$ cat src/rtl/uart_tx_fifo.sv
// UART transmitter with a small transmit FIFO in front of it.
// Frames go out as start, DATA_W data bits LSB first, an optional parity bit,
// then STOP_BITS stop bits. Each bit lasts baud_div+1 txclk cycles, using the
// divisor value captured when the frame starts.
module uart_tx_fifo #(
    parameter int unsigned DATA_W     = 8,
    parameter int unsigned PARITY     = 0,
    parameter int unsigned STOP_BITS  = 1,
    parameter int unsigned DIV_W      = 16,
    parameter int unsigned FIFO_DEPTH = 4
) (
    input  logic                          txclk,
    input  logic                          reset,
    input  logic [DIV_W-1:0]              baud_div,
    input  logic                          wr_en,
    input  logic [DATA_W-1:0]             wr_data,
    output logic                          wr_ready,
    input  logic                          txenable,
    input  logic                          clr_ovf,
    output logic                          txout,
    output logic                          busy,
    output logic                          txempty,
    output logic [$clog2(FIFO_DEPTH):0]   fifo_count,
    output logic                          overflow
);

    localparam int unsigned AW = $clog2(FIFO_DEPTH);
    localparam int unsigned CW = AW + 1;
    localparam int unsigned BW = (DATA_W > 1) ? $clog2(DATA_W) : 1;

    localparam logic [2:0] IDLE  = 3'd0;
    localparam logic [2:0] START = 3'd1;
    localparam logic [2:0] DATA  = 3'd2;
    localparam logic [2:0] PAR   = 3'd3;
    localparam logic [2:0] STOP  = 3'd4;

    logic [2:0]        state_q, state_d;
    logic [DATA_W-1:0] data_q, data_d;
    logic [DIV_W-1:0]  div_q, div_d;
    logic [DIV_W-1:0]  cnt_q, cnt_d;
    logic [BW-1:0]     bit_q, bit_d;
    logic [AW-1:0]     rd_ptr_q, rd_ptr_d;
    logic [AW-1:0]     wr_ptr_q, wr_ptr_d;
    logic [CW-1:0]     count_q, count_d;
    logic              txout_q, txout_d;
    logic              busy_q, busy_d;
    logic              txempty_q, txempty_d;
    logic              wr_ready_q, wr_ready_d;
    logic              overflow_q, overflow_d;
    logic [DATA_W-1:0] mem_q [FIFO_DEPTH];

    logic full_c;
    logic push_c;
    logic drop_c;
    logic pop_c;
    logic tick_c;
    logic par_c;

    // Next-state: FIFO bookkeeping, frame sequencing and registered outputs.
    always_comb begin
        state_d    = state_q;
        data_d     = data_q;
        div_d      = div_q;
        cnt_d      = cnt_q;
        bit_d      = bit_q;
        rd_ptr_d   = rd_ptr_q;
        wr_ptr_d   = wr_ptr_q;
        count_d    = count_q;
        overflow_d = overflow_q;
        pop_c      = 1'b0;

        // Full is judged from registered occupancy so a same-edge pop never makes room.
        full_c = (count_q == CW'(FIFO_DEPTH));
        push_c = wr_en && !full_c;
        drop_c = wr_en && full_c;
        tick_c = (cnt_q == div_q);

        case (state_q)
            IDLE: begin
                if (txenable && (count_q != '0)) begin
                    pop_c = 1'b1;
                end
            end
            START: begin
                if (tick_c) begin
                    cnt_d   = '0;
                    bit_d   = '0;
                    state_d = DATA;
                end else begin
                    cnt_d = cnt_q + DIV_W'(1);
                end
            end
            DATA: begin
                if (tick_c) begin
                    cnt_d = '0;
                    if (bit_q == BW'(DATA_W - 1)) begin
                        bit_d   = '0;
                        state_d = (PARITY != 0) ? PAR : STOP;
                    end else begin
                        bit_d = bit_q + BW'(1);
                    end
                end else begin
                    cnt_d = cnt_q + DIV_W'(1);
                end
            end
            PAR: begin
                if (tick_c) begin
                    cnt_d   = '0;
                    bit_d   = '0;
                    state_d = STOP;
                end else begin
                    cnt_d = cnt_q + DIV_W'(1);
                end
            end
            STOP: begin
                if (tick_c) begin
                    cnt_d = '0;
                    if (bit_q == BW'(STOP_BITS - 1)) begin
                        bit_d = '0;
                        // Chain straight into the next frame when allowed: no idle gap.
                        if (txenable && (count_q != '0)) begin
                            pop_c = 1'b1;
                        end else begin
                            state_d = IDLE;
                        end
                    end else begin
                        bit_d = bit_q + BW'(1);
                    end
                end else begin
                    cnt_d = cnt_q + DIV_W'(1);
                end
            end
            default: begin
                state_d = IDLE;
            end
        endcase

        if (pop_c) begin
            data_d   = mem_q[rd_ptr_q];
            div_d    = baud_div;
            cnt_d    = '0;
            bit_d    = '0;
            state_d  = START;
            rd_ptr_d = rd_ptr_q + AW'(1);
        end

        if (push_c) begin
            wr_ptr_d = wr_ptr_q + AW'(1);
        end

        case ({push_c, pop_c})
            2'b10:   count_d = count_q + CW'(1);
            2'b01:   count_d = count_q - CW'(1);
            default: count_d = count_q;
        endcase

        // A dropped push outranks a clear on the same edge.
        if (drop_c) begin
            overflow_d = 1'b1;
        end else if (clr_ovf) begin
            overflow_d = 1'b0;
        end

        par_c = (PARITY == 1) ? ~(^data_d) : (^data_d);

        case (state_d)
            START:   txout_d = 1'b0;
            DATA:    txout_d = data_d[bit_d];
            PAR:     txout_d = par_c;
            default: txout_d = 1'b1;
        endcase

        busy_d     = (state_d != IDLE);
        txempty_d  = (count_d == '0) && (state_d == IDLE);
        wr_ready_d = (count_d != CW'(FIFO_DEPTH));
    end

    // State and output registers with synchronous active-low reset.
    always_ff @(posedge txclk) begin
        if (!reset) begin
            state_q    <= IDLE;
            data_q     <= '0;
            div_q      <= '0;
            cnt_q      <= '0;
            bit_q      <= '0;
            rd_ptr_q   <= '0;
            wr_ptr_q   <= '0;
            count_q    <= '0;
            txout_q    <= 1'b1;
            busy_q     <= 1'b0;
            txempty_q  <= 1'b1;
            wr_ready_q <= 1'b1;
            overflow_q <= 1'b0;
        end else begin
            state_q    <= state_d;
            data_q     <= data_d;
            div_q      <= div_d;
            cnt_q      <= cnt_d;
            bit_q      <= bit_d;
            rd_ptr_q   <= rd_ptr_d;
            wr_ptr_q   <= wr_ptr_d;
            count_q    <= count_d;
            txout_q    <= txout_d;
            busy_q     <= busy_d;
            txempty_q  <= txempty_d;
            wr_ready_q <= wr_ready_d;
            overflow_q <= overflow_d;
        end
    end

    // FIFO storage; contents need no reset because the pointers define validity.
    always_ff @(posedge txclk) begin
        if (reset && push_c) begin
            mem_q[wr_ptr_q] <= wr_data;
        end
    end

    assign wr_ready   = wr_ready_q;
    assign txout      = txout_q;
    assign busy       = busy_q;
    assign txempty    = txempty_q;
    assign fifo_count = count_q;
    assign overflow   = overflow_q;

endmodule

$ cat config.mk
export PLATFORM = asap7
export DESIGN_NAME = uart_tx_fifo
export DESIGN_NICKNAME = d
export VERILOG_FILES = /design/src/rtl/uart_tx_fifo.sv
export SDC_FILE = /design/constraint.sdc
export NUM_CORES = 1
export LEC_CHECK = 0
export ABC_AREA = 1
export BUFFER_PORTS_ARGS = -buffer_cell BUFx2_ASAP7_75t_R
export CAP_MARGIN = 20
export CELL_PAD_IN_SITES_DETAIL_PLACEMENT = 2
export CELL_PAD_IN_SITES_GLOBAL_PLACEMENT = 2
export CORE_MARGIN = 1
export CORE_UTILIZATION = 30
export CORNER = TC
export DETAILED_ROUTE_END_ITERATION = 16
export GPL_TIMING_DRIVEN = 0
export PLACE_DENSITY_LB_ADDON = 0.1
export RECOVER_POWER = 25
export SYNTH_ARGS = -nofsm -noshare
export SYNTH_HDL_FRONTEND = slang
export SYNTH_SLANG_ARGS = --single-unit
$ cat constraint.sdc
# times in ps, capacitances in fF
create_clock -name txclk -period 510 [get_ports txclk]
set_input_delay 76.5 -clock txclk [delete_from_list [all_inputs] [get_ports txclk]]
set_output_delay 76.5 -clock txclk [all_outputs]
set_load 10 [all_outputs]
$ cat asap7_excerpts/config.mk
# From asap7/config.mk (excerpt)
# The design's config.mk overrides what is set with ?=.
export DONT_USE_CELLS          = *x1p*_ASAP7* *xp*_ASAP7*
export DONT_USE_CELLS          += SDF* ICG*
export IO_PLACER_H             ?= M4
export IO_PLACER_V             ?= M5
export MIN_ROUTING_LAYER       ?= M2
export MIN_CLK_ROUTING_LAYER   ?= M4
export MAX_ROUTING_LAYER       ?= M7
$ cat asap7_excerpts/tech.lef
# From asap7/lef/asap7_tech_1x_201209.lef (excerpt)
LAYER M1
  TYPE ROUTING ;
  DIRECTION VERTICAL ;
  PITCH 0.036 ;
  WIDTH 0.018 ;
END M1
LAYER M2
  TYPE ROUTING ;
  DIRECTION HORIZONTAL ;
  WIDTH 0.018 ;
  PITCH 0.045 0.036 ;
END M2
LAYER M3
  TYPE ROUTING ;
  DIRECTION VERTICAL ;
  PITCH 0.036 ;
  WIDTH 0.018 ;
END M3
LAYER M4
  TYPE ROUTING ;
  DIRECTION HORIZONTAL ;
  PITCH 0.048 ;
  WIDTH 0.024 ;
END M4
LAYER M5
  TYPE ROUTING ;
  DIRECTION VERTICAL ;
  PITCH 0.048 ;
  WIDTH 0.024 ;
END M5
LAYER M6
  TYPE ROUTING ;
  DIRECTION HORIZONTAL ;
  PITCH 0.064 ;
  WIDTH 0.032 ;
END M6
LAYER M7
  TYPE ROUTING ;
  DIRECTION VERTICAL ;
  PITCH 0.064 ;
  WIDTH 0.032 ;
  TYPE ROUTING ;
  DIRECTION VERTICAL ;
END M7
# From asap7/lef/asap7sc7p5t_28_R_1x_220121a.lef (excerpt)
SITE asap7sc7p5t
  CLASS CORE ;
  SIZE 0.054 BY 0.270 ;
END asap7sc7p5t
$ cat asap7_excerpts/setRC.tcl
# From asap7/setRC.tcl (excerpt)
# kohm/um and fF/um, for estimates until the routed wires are extracted.
set_layer_rc -layer M2 -resistance 4.62311E-02 -capacitance 1.84542E-01
set_layer_rc -layer M3 -resistance 3.63251E-02 -capacitance 1.53955E-01
set_layer_rc -layer M4 -resistance 2.03083E-02 -capacitance 1.89434E-01
set_layer_rc -layer M5 -resistance 1.93005E-02 -capacitance 1.71593E-01
set_layer_rc -layer M6 -resistance 1.18619E-02 -capacitance 1.76146E-01
set_layer_rc -layer M7 -resistance 1.25311E-02 -capacitance 1.47030E-01
set_wire_rc -signal -resistance 3.23151E-02 -capacitance 1.73323E-01
set_wire_rc -clock -resistance 5.13971E-02 -capacitance 1.44549E-01
$ cat asap7_excerpts/cells.lib
/* Parts of the Liberty data used for synthesis and timing (excerpt, values as in the source).
   Cells: for some kinds of gate, the type with the most instances after synthesis of the first run.
   It also covers part of the worst setup path after synthesis of the first run. Some of that path's
   arcs have their delay table, with only the index points near the path's slews and loads. The
   other tables are samples, cut to their first index points. All files have the units and
   conditions of the first. Everything else is left out. */
/* asap7/lib/NLDM/asap7sc7p5t_AO_RVT_TT_nldm_211120.lib.gz */
library (asap7sc7p5t_AO_RVT_TT_nldm_211120) {
  delay_model : table_lookup;
  capacitive_load_unit (1,ff);
  leakage_power_unit : "1pW";
  time_unit : "1ps";
  voltage_unit : "1V";
  nom_temperature : 25;
  nom_voltage : 0.7;
  operating_conditions (PVT_0P7V_25C) {
    process : 1;
    temperature : 25;
    voltage : 0.7;
  }
  power_lut_template (power_template_7x7_x1) {
    variable_1 : input_transition_time;
    variable_2 : total_output_net_capacitance;
  }
  cell (AO21x1_ASAP7_75t_R) {
    area : 0.08748;
    leakage_power () {
      value : 121.333;
    }
    pin (Y) {
      direction : output;
      function : "(A1 * A2) + (B)";
      internal_power () {
        related_pin : "B";
        when : "(!A1 * !A2)";
        rise_power (power_template_7x7_x1) {
          index_1 ("5, 10");
          index_2 ("0.72, 1.44, 2.88");
          values ( \
            "0.101072, 0.105126, 0.108445", \
            "0.096912, 0.100737, 0.104178" \
          );
        }
      }
    }
    pin (A1) {
      direction : input;
      capacitance : 0.556025;
    }
    pin (A2) {
      direction : input;
      capacitance : 0.57002;
    }
    pin (B) {
      direction : input;
      capacitance : 0.570737;
    }
  }
}
/* asap7/lib/NLDM/asap7sc7p5t_INVBUF_RVT_TT_nldm_220122.lib.gz */
library (asap7sc7p5t_INVBUF_RVT_TT_nldm_211120) {
  lu_table_template (delay_template_7x7_x1) {
    variable_1 : input_net_transition;
    variable_2 : total_output_net_capacitance;
  }
  cell (INVx4_ASAP7_75t_R) {
    area : 0.08748;
    pin (Y) {
      direction : output;
      function : "!A";
      timing () {
        related_pin : "A";
        timing_sense : negative_unate;
        timing_type : combinational;
        cell_fall (delay_template_7x7_x1) {
          index_1 ("20, 40, 80");
          index_2 ("2.88, 5.76");
          values ( \
            "9.68742, 13.0611", \
            "12.6876, 17.405", \
            "16.5167, 23.0462" \
          );
        }
      }
    }
    pin (A) {
      direction : input;
      capacitance : 2.33645;
    }
  }
}
/* asap7/lib/NLDM/asap7sc7p5t_SEQ_RVT_TT_nldm_220123.lib */
library (asap7sc7p5t_SEQ_RVT_TT_nldm_220123) {
  lu_table_template (delay_template_7x7) {
    variable_1 : input_net_transition;
    variable_2 : total_output_net_capacitance;
  }
  power_lut_template (passive_power_template_7x1) {
    variable_1 : input_transition_time;
  }
  cell (DFFHQNx1_ASAP7_75t_R) {
    area : 0.2916;
    leakage_power () {
      value : 229.737;
    }
    pin (QN) {
      direction : output;
      function : "IQN";
      timing () {
        related_pin : "CLK";
        timing_sense : non_unate;
        timing_type : rising_edge;
        cell_fall (delay_template_7x7) {
          index_1 ("5, 10");
          index_2 ("0.72, 1.44");
          values ( \
            "45.3965, 50.6291", \
            "47.1353, 52.3665" \
          );
        }
      }
    }
    pin (CLK) {
      direction : input;
      capacitance : 0.474736;
      internal_power () {
        when : "(!D * !QN)";
        fall_power (passive_power_template_7x1) {
          index_1 ("5, 10");
          values ( \
            "0.573837, 0.570405" \
          );
        }
      }
    }
    pin (D) {
      direction : input;
      capacitance : 0.558822;
    }
    ff (IQN,IQNN) {
      clocked_on : "CLK";
      next_state : "!D";
    }
  }
}
/* asap7/lib/NLDM/asap7sc7p5t_SIMPLE_RVT_TT_nldm_211120.lib.gz */
library (asap7sc7p5t_SIMPLE_RVT_TT_nldm_211120) {
  lu_table_template (delay_template_7x7_x1) {
    variable_1 : input_net_transition;
    variable_2 : total_output_net_capacitance;
  }
  cell (NAND2x1_ASAP7_75t_R) {
    area : 0.08748;
    leakage_power () {
      value : 91.2355;
    }
    pin (Y) {
      direction : output;
      function : "(!A) + (!B)";
    }
    pin (A) {
      direction : input;
      capacitance : 0.990183;
    }
    pin (B) {
      direction : input;
      capacitance : 0.990331;
    }
  }
  cell (NAND3x1_ASAP7_75t_R) {
    area : 0.16038;
    pin (Y) {
      direction : output;
      function : "(!A) + (!B) + (!C)";
      timing () {
        related_pin : "C";
        timing_sense : negative_unate;
        timing_type : combinational;
        cell_rise (delay_template_7x7_x1) {
          index_1 ("10, 20");
          index_2 ("0.72, 1.44, 2.88");
          values ( \
            "15.9856, 19.0814, 24.9986", \
            "19.6811, 22.6392, 28.6298" \
          );
        }
      }
    }
    pin (A) {
      direction : input;
      capacitance : 1.29358;
    }
    pin (B) {
      direction : input;
      capacitance : 1.26033;
    }
    pin (C) {
      direction : input;
      capacitance : 1.208;
    }
  }
  cell (NOR2x1_ASAP7_75t_R) {
    area : 0.08748;
    leakage_power () {
      value : 82.0628;
    }
    pin (Y) {
      direction : output;
      function : "(!A * !B)";
    }
    pin (A) {
      direction : input;
      capacitance : 1.00136;
    }
    pin (B) {
      direction : input;
      capacitance : 1.01718;
    }
  }
  cell (NOR2x2_ASAP7_75t_R) {
    area : 0.1458;
    pin (Y) {
      direction : output;
      function : "(!A * !B)";
      timing () {
        related_pin : "A";
        timing_sense : negative_unate;
        timing_type : combinational;
        cell_rise (delay_template_7x7_x1) {
          index_1 ("20, 40, 80");
          index_2 ("5.76, 11.52, 23.04");
          values ( \
            "22.3175, 33.6461, 56.1678", \
            "27.1956, 38.9716, 61.5099", \
            "34.2541, 48.2989, 72.3096" \
          );
        }
      }
    }
    pin (A) {
      direction : input;
      capacitance : 1.93079;
    }
    pin (B) {
      direction : input;
      capacitance : 2.05083;
    }
  }
  cell (OR3x1_ASAP7_75t_R) {
    area : 0.08748;
    pin (Y) {
      direction : output;
      function : "(A) + (B) + (C)";
      timing () {
        related_pin : "A";
        timing_sense : positive_unate;
        timing_type : combinational;
        cell_fall (delay_template_7x7_x1) {
          index_1 ("10, 20");
          index_2 ("1.44, 2.88, 5.76");
          values ( \
            "30.3813, 36.3023, 46.604", \
            "33.2429, 39.1567, 49.4658" \
          );
        }
      }
    }
    pin (A) {
      direction : input;
      capacitance : 0.591509;
    }
    pin (B) {
      direction : input;
      capacitance : 0.553062;
    }
    pin (C) {
      direction : input;
      capacitance : 0.553348;
    }
  }
}
* Cells and area after synthesis of the first run, for the excerpt's cell types
Cells by type:
- DFFHQNx1 | count 92, area of all instances 26.827 µm²
- AO21x1 | count 72, area of all instances 6.299 µm²
- NOR2x1 | count 70, area of all instances 6.124 µm²
- NAND2x1 | count 66, area of all instances 5.774 µm²
- NAND3x1 | count 13, area of all instances 2.085 µm²
- OR3x1 | count 4, area of all instances 0.350 µm²
- NOR2x2 | count 3, area of all instances 0.437 µm²
- INVx4 | count 1, area of all instances 0.087 µm²
- other types (26) | count 239, area of all instances 24.363 µm²
- total | count 560, area of all instances 72.346 µm²

* Slew, load and delay along the worst setup path after synthesis of the first run
No wires, ideal clock.
Launch: path type register to register, launch clock arrival 0.0 ps
Arc by arc:
- DFFHQNx1 | arc CLK to QN, edges rise to fall, input slew 0.0 ps, fanout 1, output load 0.62 fF, cell delay 42.9 ps, output arrival 42.9 ps
- INVx1 | arc A to Y, edges fall to rise, input slew 17.9 ps, fanout 6, output load 14.06 fF, cell delay 64.3 ps, output arrival 107.2 ps
- OAI21x1 | arc A1 to Y, edges rise to fall, input slew 124.5 ps, fanout 1, output load 0.62 fF, cell delay 17.7 ps, output arrival 124.9 ps
- INVx1 | arc A to Y, edges fall to rise, input slew 23.2 ps, fanout 2, output load 1.65 fF, cell delay 17.1 ps, output arrival 141.9 ps
- AND3x1 | arc A to Y, edges rise to rise, input slew 20.3 ps, fanout 1, output load 1.21 fF, cell delay 28.7 ps, output arrival 170.6 ps
- BUFx10 | arc A to Y, edges rise to rise, input slew 17.4 ps, fanout 10, output load 11.85 fF, cell delay 27.4 ps, output arrival 198.0 ps
- INVx2 | arc A to Y, edges rise to fall, input slew 17.3 ps, fanout 10, output load 11.80 fF, cell delay 26.9 ps, output arrival 224.9 ps
- NOR2x2 | arc A to Y, edges fall to rise, input slew 41.5 ps, fanout 8, output load 8.75 fF, cell delay 33.6 ps, output arrival 258.5 ps
- INVx4 | arc A to Y, edges rise to fall, input slew 54.7 ps, fanout 3, output load 2.51 fF, cell delay 13.4 ps, output arrival 271.9 ps
- BUFx4f | arc A to Y, edges fall to fall, input slew 15.3 ps, fanout 10, output load 7.73 fF, cell delay 26.0 ps, output arrival 297.9 ps
- OR3x1 | arc A to Y, edges fall to fall, input slew 17.6 ps, fanout 2, output load 1.72 fF, cell delay 33.7 ps, output arrival 331.6 ps
- NAND3x1 | arc C to Y, edges fall to rise, input slew 18.6 ps, fanout 1, output load 1.10 fF, cell delay 20.7 ps, output arrival 352.4 ps
- AOI21x1 | arc A1 to Y, edges rise to fall, input slew 37.3 ps, fanout 3, output load 3.91 fF, cell delay 27.5 ps, output arrival 379.9 ps
- NAND2x1 | arc A to Y, edges fall to rise, input slew 34.4 ps, fanout 1, output load 0.56 fF, cell delay 18.9 ps, output arrival 398.8 ps
End of the path: arrival time 398.8 ps, required time 488.6 ps, slack 89.8 ps

==> results of run 1 <==
[cell usage after synthesis]
cell / count
AOI21x1: 10
NAND2x2: 1
INVx2: 2
NOR3x2: 1
OA211x2: 17
OA22x2: 1
XOR2x1: 1
BUFx6f: 2
BUFx5: 1
DFFHQNx1: 92
BUFx2: 20
OA31x2: 1
NAND3x1: 13
AO21x1: 72
OAI21x1: 25
BUFx3: 1
NOR3x1: 4
OR2x2: 2
INVx1: 49
OR4x1: 1
BUFx4f: 1
AND2x2: 21
NOR2x2: 3
XNOR2x1: 4
INVx4: 1
AND3x1: 26
XOR2x2: 26
AOI22x1: 1
BUFx10: 1
NOR2x1: 70
NAND2x1: 66
OA21x2: 8
XNOR2x2: 12
OR3x1: 4
[metal layers]
metal / up-vias / track usage [%] / part of all wire, %
M5: 0 / 2.032 / 3.0
M2: 2508 / 13.98 / 44
M1: 1893 / - / -
M6: 0 / 0 / 0
M7: - / 0 / 0
M4: 38 / 1.488 / 4.0
M3: 91 / 12.89 / 49
[stage by stage]
step / total power, mW / area, sq um / instances
6_report: 1.132 / 81.12 / 725
5_1_grt: 1.178 / 81.12 / 725
4_1_cts: 1.146 / 81.14 / 725
3_5_place_dp: 0.9667 / 78.22 / 709
3_3_place_gp: 0.9598 / 78.22 / 709
2_1_floorplan: 0.8947 / 72.35 / 560
[sequential cells by signal (all words and copies together) (netlist names), 2 cells and up, named ones only]
signal and cells:
div_q 16, fifo_count 3, rd_ptr_q 2, state_q 3, data_q 8, mem_q 32, bit_q 3, cnt_q 16
wr_ptr_q 2
[power by group]
group	internal (mW)	total, mW	switching [mW]	leakage [nW]
registers	0.339	0.399	0.0597	20.6
logic	0.269	0.549	0.280	44.8
clock network	0.0962	0.184	0.0875	3.83
[kinds of logic after synthesis]
| family | Yosys count | share of synthesized area (%) |
|---|---|---|
| and+or+nand+nor | 212 | 27.97 |
| AOI/OAI and AO/OA | 135 | 18.92 |
| DFF | 92 | 37.08 |
| buffers and inverters | 78 | 6.389 |
| xor gates and xnor gates | 43 | 9.633 |
[worst min path at each step]
stage / from / end / depth (start not counted)
2_1_floorplan: rd_ptr_q[1] / register / 2
3_3_place_gp: rd_ptr_q[1] / rd_ptr_q[1] / 2
3_5_place_dp: cnt_q[13] / cnt_q[13] / 2
4_1_cts: wr_data[6] / mem_q[3][6] / 2
5_1_grt: wr_data[5] / mem_q[0][5] / 2
6_report: wr_data[3] / mem_q[1][3] / 2
[final cells by class]
cell class	instances	area share [%]
Buffer	26	2.786
Clock buffer	12	2.750
Clock inverter	4	0.8447
Inverter	52	2.894
Multi-Input combinational cell	390	50.41
Sequential cell	92	33.07
Tap cell	114	4.098
Timing Repair Buffer	35	3.145
[worst reg2reg max path, delay by kind of cell, from the launching register on]
kind | cells | stage delay (ps)
AND/OR/NAND/NOR | 7 | 189
buffers and inverters | 3 | 99
flip-flops | 1 | 76
AO/OA/AOI/OAI | 1 | 63
XOR/XNOR | 1 | 45
==> run metrics, run 1 <==
Reg area=26.83 sq um; main area contributors after synthesis=DFFHQNx1 (37%), AO21x1 (8.7%), NOR2x1 (8.5%); FF-to-FF Start=cnt_q[10]; Synth Net Count=589; Ys Warns=1; CTS tree=built; synth unique cells=34; Synth Instances=560; worst path cell trace=XNOR2x2 > NAND2x1 > NOR2x1 > NAND2x1 > NOR2x2 > AOI21x1 > NOR2x2 > INVx4 > AND3x1 > BUFx2 > BUFx2 > AND3x1; CTS clk-pin slew, worst paths=33 ps; CP Max Fanout=10; Fillers=1350; DR WL M4=60 um; CTS Hold Bufs=0; post-layout worst setup margin=25.62 ps; number of port buffers=35; layout cell share with drive strength beyond 1=28.31%; Worst Tran Pin Value=124.7 ps; wire per inst=2.087 um; Slew headroom=61.03%; Layout area overhead=12.13%; number of H-tree levels=3; commonest non-fill, non-tap cells in the layout=DFFHQNx1 (92), AO21x1 (72), NOR2x1 (70); syn_area_per_cell=0.1292 sq um; crit path capture=cnt_q[0]; area of the core=238.5 sq um; post-cts sizing count=0; Core Util, Final=34.01%; CP max-delay cell=DFFHQNx1; fin crit share=94.98%; Sink Count=92; CP Data Arrival Time=540 ps; R2R Setup Slk=26 ps; min Tclk post-route=484.4 ps; r2r worst-path depth=12; vias per cell=6.248; Post-DP HPWL=1.147 mm; Routed WL=1.513 mm; DIE WIDTH=17.53 um; CP Capture Type=register; worst setup path startpoint=cnt_q[10]; multi-input logic area=40.90 sq um; routed via count=4530; wire length on M3=738 um; VDD IR max=3.436 mV; Crit path depth=12; required time worst endpoint=566 ps; flops & latches, synth=92; Final GP Congestion=0.5307; final hold violation count=0; wl on M2=667 um; setup TNS=0 ps; PD cells=13950 mW/mm^2; Pleak=69.22 nW; largest net degree at the start of global routing=18; post-synth top area share=37.08%; worst reg2reg endpoint=cnt_q[0]; # rows=57; CP top delay family=simple AND/OR/NAND/NOR gates; dpl ws=19.98 ps; crit-path max cell delay=76 ps; first-pass GRT wire length=2.402 mm; Setup-failing EPs final=0; startpoint types=register; Max Slew Vio Count=0; DRT antenna net count=0; WP buf/inv=3; Setup Skew=5.082 ps; largest area contributor in the netlist=DFFHQNx1; RSZ-0062 raised after global routing=false; clock buffer depth=2; Post-CTS Setup Repair Bufs=0; final net count=635; Fin Hold WS=29.22 ps; Crit Path Category=register to register; worst skew pair latency=69 ps; DRC=0; total track usage=6.257%; total gr overflow=0; CTS Buf Count=9; MaxCap Viol Count=0; Initial Util=30.33%; io pins=37; status=finished clean; commonest non-fill, non-tap cell in the layout=DFFHQNx1; root buffer cell=BUFx4; drt initial violations=50; Die ar.=307.3 sq um; die height=17.53 um; post-synth design cell area=72.35 sq um; ANT cells=0; drt first pass iters=2; vias in the first global route=4766; Seq/Total Area, Yosys=37.08%; f_max=2065 MHz; worst hold path class=primary input to register
Power figures use the tool's default switching activity.
==> run 2, diff against run 1 <==
--- a/config.mk
+++ b/config.mk
@@ -17,6 +17,7 @@
 export GPL_TIMING_DRIVEN = 0
 export PLACE_DENSITY_LB_ADDON = 0.1
 export RECOVER_POWER = 25
+export REMOVE_ABC_BUFFERS = 1
 export SYNTH_ARGS = -nofsm -noshare
 export SYNTH_HDL_FRONTEND = slang
 export SYNTH_SLANG_ARGS = --single-unit
==> constraint.sdc (replaced) <==
# times in ps, capacitances in fF
create_clock -name txclk -period 553 [get_ports txclk]
set_input_delay 82.95 -clock txclk [delete_from_list [all_inputs] [get_ports txclk]]
set_output_delay 82.95 -clock txclk [all_outputs]
set_load 10 [all_outputs]
==> run metrics, run 2 (synthesis gave the netlist of run 1 again) <==
status=finished clean; final net count=610; total gr overflow=0; commonest non-fill, non-tap cell in the layout=DFFHQNx1; Post-CTS Setup Repair Bufs=0; Final GP Congestion=0.5056; Most flops, register=mem_q; crit-path max cell delay=86 ps; Die ar.=307.3 sq um; Crit path depth=13; CTS clk-pin slew, worst paths=31 ps; drt first pass iters=2; RSZ-0062 raised after global routing=false; die height=17.53 um; Pleak=64.84 nW; # rows=57; number of H-tree levels=3; Placed Area=76.02 sq um; io pins=37; CP max-delay cell=DFFHQNx1; r2r worst-path depth=13; Max Slew Vio Count=0; Post-DP HPWL=988.4 um; WP buf/inv=1; layout cell share with drive strength beyond 1=25.60%; CTS Hold Bufs=0; worst path cell trace=XNOR2x1 > NAND2x1 > NOR2x1 > NAND2x1 > NOR2x2 > AOI21x1 > NOR2x2 > INVx4 > XOR2x2 > XOR2x1 > NOR2x2 > OR2x2 > NOR3x2; Setup-failing EPs final=0; Largest regs=mem_q: 32 flops, cnt_q: 16 flops, div_q: 16 flops; Slew headroom=51.77%; number of port buffers=36; commonest non-fill, non-tap cells in the layout=DFFHQNx1 (92), AO21x1 (72), NOR2x1 (70); cell mode on critical path=NOR2x2; Placed Cells=684; DIE WIDTH=17.53 um; PD cells=12740 mW/mm^2; f_max=1920 MHz; CP Capture Type=register; wire per inst=1.940 um; VDD IR max=2.271 mV; CP Data Arrival Time=575 ps; required time worst endpoint=607 ps; area of the core=238.5 sq um; Setup Skew=5.285 ps; Crit Path Category=register to register; startpoint types=register; ANT cells=0; vias in the first global route=4765; CTS Buf Count=9; Sink Count=92; routed via count=4318; CP top delay family=simple AND/OR/NAND/NOR gates; DRC=0; post-route cell area=78.56 sq um; post-cts sizing count=2; clock buffer depth=2; largest net degree at the start of global routing=40; first-pass GRT wire length=2.236 mm; vias per cell=6.169; worst skew pair latency=68 ps; Initial Util=30.33%; worst hold path class=primary input to register; CTS tree=built; total track usage=5.721%; hold_sp=wr_data[5]; Layout area overhead=8.585%; Final Power=1.001 mW; drt initial violations=42; Routed WL=1.358 mm; DRT antenna net count=0; max reg flops=32; final hold violation count=0; root buffer cell=BUFx4; fin crit share=94.17%; Core Util, Final=32.94%; min Tclk post-route=520.8 ps; Fillers=1330; worst hold path depth=2; FF-to-FF Start=cnt_q[13]; MaxCap Viol Count=0; Post-Layout Cell Count=700; Worst Tran Pin Value=154.3 ps; CP Max Fanout=39; worst setup path startpoint=cnt_q[13]
run 2: cell count changes in the layout (fill, tap and decap cells not counted), sizes merged:
cell and delta:
BUF -25
run 2: layer usage:
layer / vias up / wire length (um) / part of all wire (%) / global-route usage (%)
M1: 1843 / - / - / -
M2: 2374 / 536 / 39 / 11.15
M3: 70 / 743 / 55 / 13.18
M4: 31 / 44 / 3.2 / 1.655
M5: 0 / 34 / 2.5 / 1.527
M6: 0 / 0 / 0 / 0
M7: - / 0 / 0 / 0
run 2: power by group:
group          switching, mW  leakage, nW  internal (mW)
Sequential            0.0578         20.6          0.313
Combinational          0.245         41.1          0.237
Clock                 0.0749         3.12         0.0730
Total                  0.378         64.8          0.623
run 2: path summary, 6_finish.rpt:
kind | endpoint | slack, ps
worst min register to register | register | 68
worst min-delay path | mem_q[1][5] | 37
worst max-delay path | txempty | 32
worst max register to register | txempty | 32
run 2: through the flow:
step                      setup TNS (ps)  setup slack [ps]  hold WS (ps)
after floorplan                        0             45.96         66.62
after global placement            -93.74            -21.11         68.28
after detailed placement          -121.6            -21.85         69.14
after CTS                              0             20.69         32.60
after global routing                   0            0.4959         30.39
final                                  0             32.23         37.15
run 2: final cells by class:
| class | count | area (sq um) | area share, % |
|---|---|---|---|
| multi-input cells | 390 | 40.93 | 52.10 |
| clock buffers | 12 | 1.910 | 2.431 |
| inverters | 52 | 2.347 | 2.988 |
| flip-flops and latches | 92 | 26.83 | 34.15 |
| well taps | 114 | 3.324 | 4.232 |
| clock inverters | 4 | 0.5978 | 0.7610 |
| repair buffers | 36 | 2.624 | 3.341 |
run 2: worst reg2reg max path, stage delays in order, from the launching register on:
cell and delay, ps:
DFFHQNx1 86, XNOR2x1 35, NAND2x1 15, NOR2x1 15
NAND2x1 19, NOR2x2 21, AOI21x1 60, NOR2x2 59
INVx4 59, XOR2x2 48, XOR2x1 32, NOR2x2 15
OR2x2 31, NOR3x2 13
==> run 3, diff against run 2 <==
--- a/config.mk
+++ b/config.mk
@@ -5,7 +5,6 @@
 export SDC_FILE = /design/constraint.sdc
 export NUM_CORES = 1
 export LEC_CHECK = 0
-export ABC_AREA = 1
 export BUFFER_PORTS_ARGS = -buffer_cell BUFx2_ASAP7_75t_R
 export CAP_MARGIN = 20
 export CELL_PAD_IN_SITES_DETAIL_PLACEMENT = 2
==> run metrics, run 3 <==
Initial Util=30.77%; wire per inst=1.962 um; total track usage=5.459%; Reg area=26.83 sq um; Layout area overhead=8.074%; Largest regs=mem_q: 32 flops, cnt_q: 16 flops, div_q: 16 flops; vias per cell=6.482; Fillers=1176; post-layout worst setup margin=27.46 ps; setup TNS=0 ps; largest net degree at the start of global routing=58; Crit Path Category=register to register; drt first pass iters=4; Die ar.=285.7 sq um; CTS Buf Count=9; DRC=0; root buffer cell=BUFx4; # rows=54; total gr overflow=0; commonest non-fill, non-tap cell in the layout=DFFHQNx1; post-synth top area share=40.26%; multi-input logic area=35.82 sq um; vias in the first global route=4259; WP buf/inv=0; CTS Hold Bufs=0; Worst Tran Pin Value=280.9 ps; Sink Count=92; DRT antenna net count=0; crit-path max cell delay=109 ps; CP top delay family=compound AO/OA/AOI/OAI gates; Routed WL=1.238 mm; commonest non-fill, non-tap cells in the layout=DFFHQNx1 (92), AO21x1 (58), NAND2x1 (56); FF-to-FF Start=cnt_q[7]; post-synthesis async set-or-reset flop share=0%; worst path cell trace=XOR2x2 > OR4x1 > OR2x2 > OA31x2 > OA211x2 > OAI21x1 > AO21x1 > AND4x1 > AO211x2; Seq/Total Area, Yosys=40.26%; worst hold path class=primary input to register; startpoint types=register; final hold violation count=0; CP Data Arrival Time=581 ps; Pleak=59.87 nW; f_max=1903 MHz; min Tclk post-route=525.5 ps; Max Slew Vio Count=0; Post-CTS Setup Repair Bufs=0; largest area contributor in the netlist=DFFHQNx1; CTS tree=built; VDD IR max=2.480 mV; layout cell share with drive strength beyond 1=31.93%; Core Util, Final=33.26%; io pins=37; fin crit share=95.03%; hold_sp=wr_data[1]; Final Power=1.055 mW; MaxCap Viol Count=0; Ys Warns=1; required time worst endpoint=608 ps; flops & latches, synth=92; PD cells=14660 mW/mm^2; DIE WIDTH=16.90 um; number of port buffers=36; post-synth design cell area=66.63 sq um; Final GP Congestion=0.5333; most frequent cells after synthesis=DFFHQNx1 (92), AO21x1 (58), NAND2x1 (56); CP Max Fanout=57; final net count=548; ANT cells=0; dpl ws=44.62 ps; Setup Skew=5.265 ps; CP max-delay cell=OA211x2; first-pass GRT wire length=2.014 mm; drt initial violations=61; most numerous cell in the Yosys netlist=DFFHQNx1; ys flop type=DFFHQNx1; Slew headroom=12.23%; Post-DP HPWL=884 um; RSZ-0062 raised after global routing=false; routed via count=4090; max reg flops=32; area of the core=216.5 sq um; Synth Instances=505; CP Capture Type=register; CTS clk-pin slew, worst paths=29 ps; syn_area_per_cell=0.1319 sq um; worst setup path startpoint=cnt_q[7]; clock buffer depth=2; worst skew pair latency=67 ps; status=finished clean; number of H-tree levels=3; Most flops, register=mem_q; main area contributors after synthesis=DFFHQNx1 (40%), AO21x1 (7.6%), NAND2x1 (7.4%); die height=16.90 um; post-cts sizing count=0; synth unique cells=28; Setup-failing EPs final=0
[run 3: changes by cell type in the layout (fill, tap and decap cells not counted), moves of 7 or more]
cell     delta
OAI21x1    -18
INVx1      -14
AOI21x1     -7
NOR2x1     -21
OR4x1      +10
OA211x2    +15
AO21x1     -14
NAND2x1    -10
OA21x2      +8
AND4x1      +8
NAND3x1    -13
[run 3: worst reg2reg max path: stages (launching register included)]
cell and delay, ps:
DFFHQNx1 74, XOR2x2 38, OR4x1 44, OR2x2 32, OA31x2 92, OA211x2 145, OAI21x1 14, AO21x1 19
AND4x1 32, AO211x2 25
[run 3: final cells by class]
cell class                 instances  share of cell area (%)
multi-input combinational        345                   49.75
sequential                        92                   37.25
inverter                          35                   2.126
timing repair buffer              36                   3.644
tap                              108                   4.373
clock inverter                     1                  0.1417
clock buffer                      14                   2.713
[run 3: layer usage]
layer	part of all wire, %	vias to the layer above	wire length [um]	global-route usage [%]
M1	-	1722	-	-
M2	43	2243	535	11.55
M3	50	96	618	11.59
M4	4.0	29	49	1.614
M5	2.8	0	35	1.672
M6	0	0	0	0
M7	0	-	0	0
[run 3: per-stage QoR]
stage                     hold WS [ps]  cells  area, sq um
after floorplan                  66.12    472        64.18
after CTS                        35.73    631        72.01
after global routing             32.35    631        72.01
after global placement           67.78    616        69.95
final                            38.45    631        72.01
after detailed placement         69.47    616        69.95
[run 3: final timing paths]
kind | to | slack (ps) | depth (start not counted)
max reg2reg | txout | 27 | 9
min | mem_q[0][1] | 38 | 2
min reg2reg | register | 69 | 2
max | txout | 27 | 9
[run 3: logic make-up (layout without fill, tap and decap cells)]
group	Yosys count	count (layout)	synth area share (%)
simple gates	186	186	25.30
compound gates	124	124	20.02
flops	92	92	40.26
buf+inv	68	86	5.974
xor+xnor	35	35	8.446
[run 3: power breakdown]
part	internal, mW	switching, mW
Combinational	0.282	0.242
Sequential	0.328	0.0667
Clock	0.0686	0.0675
Total	0.679	0.376
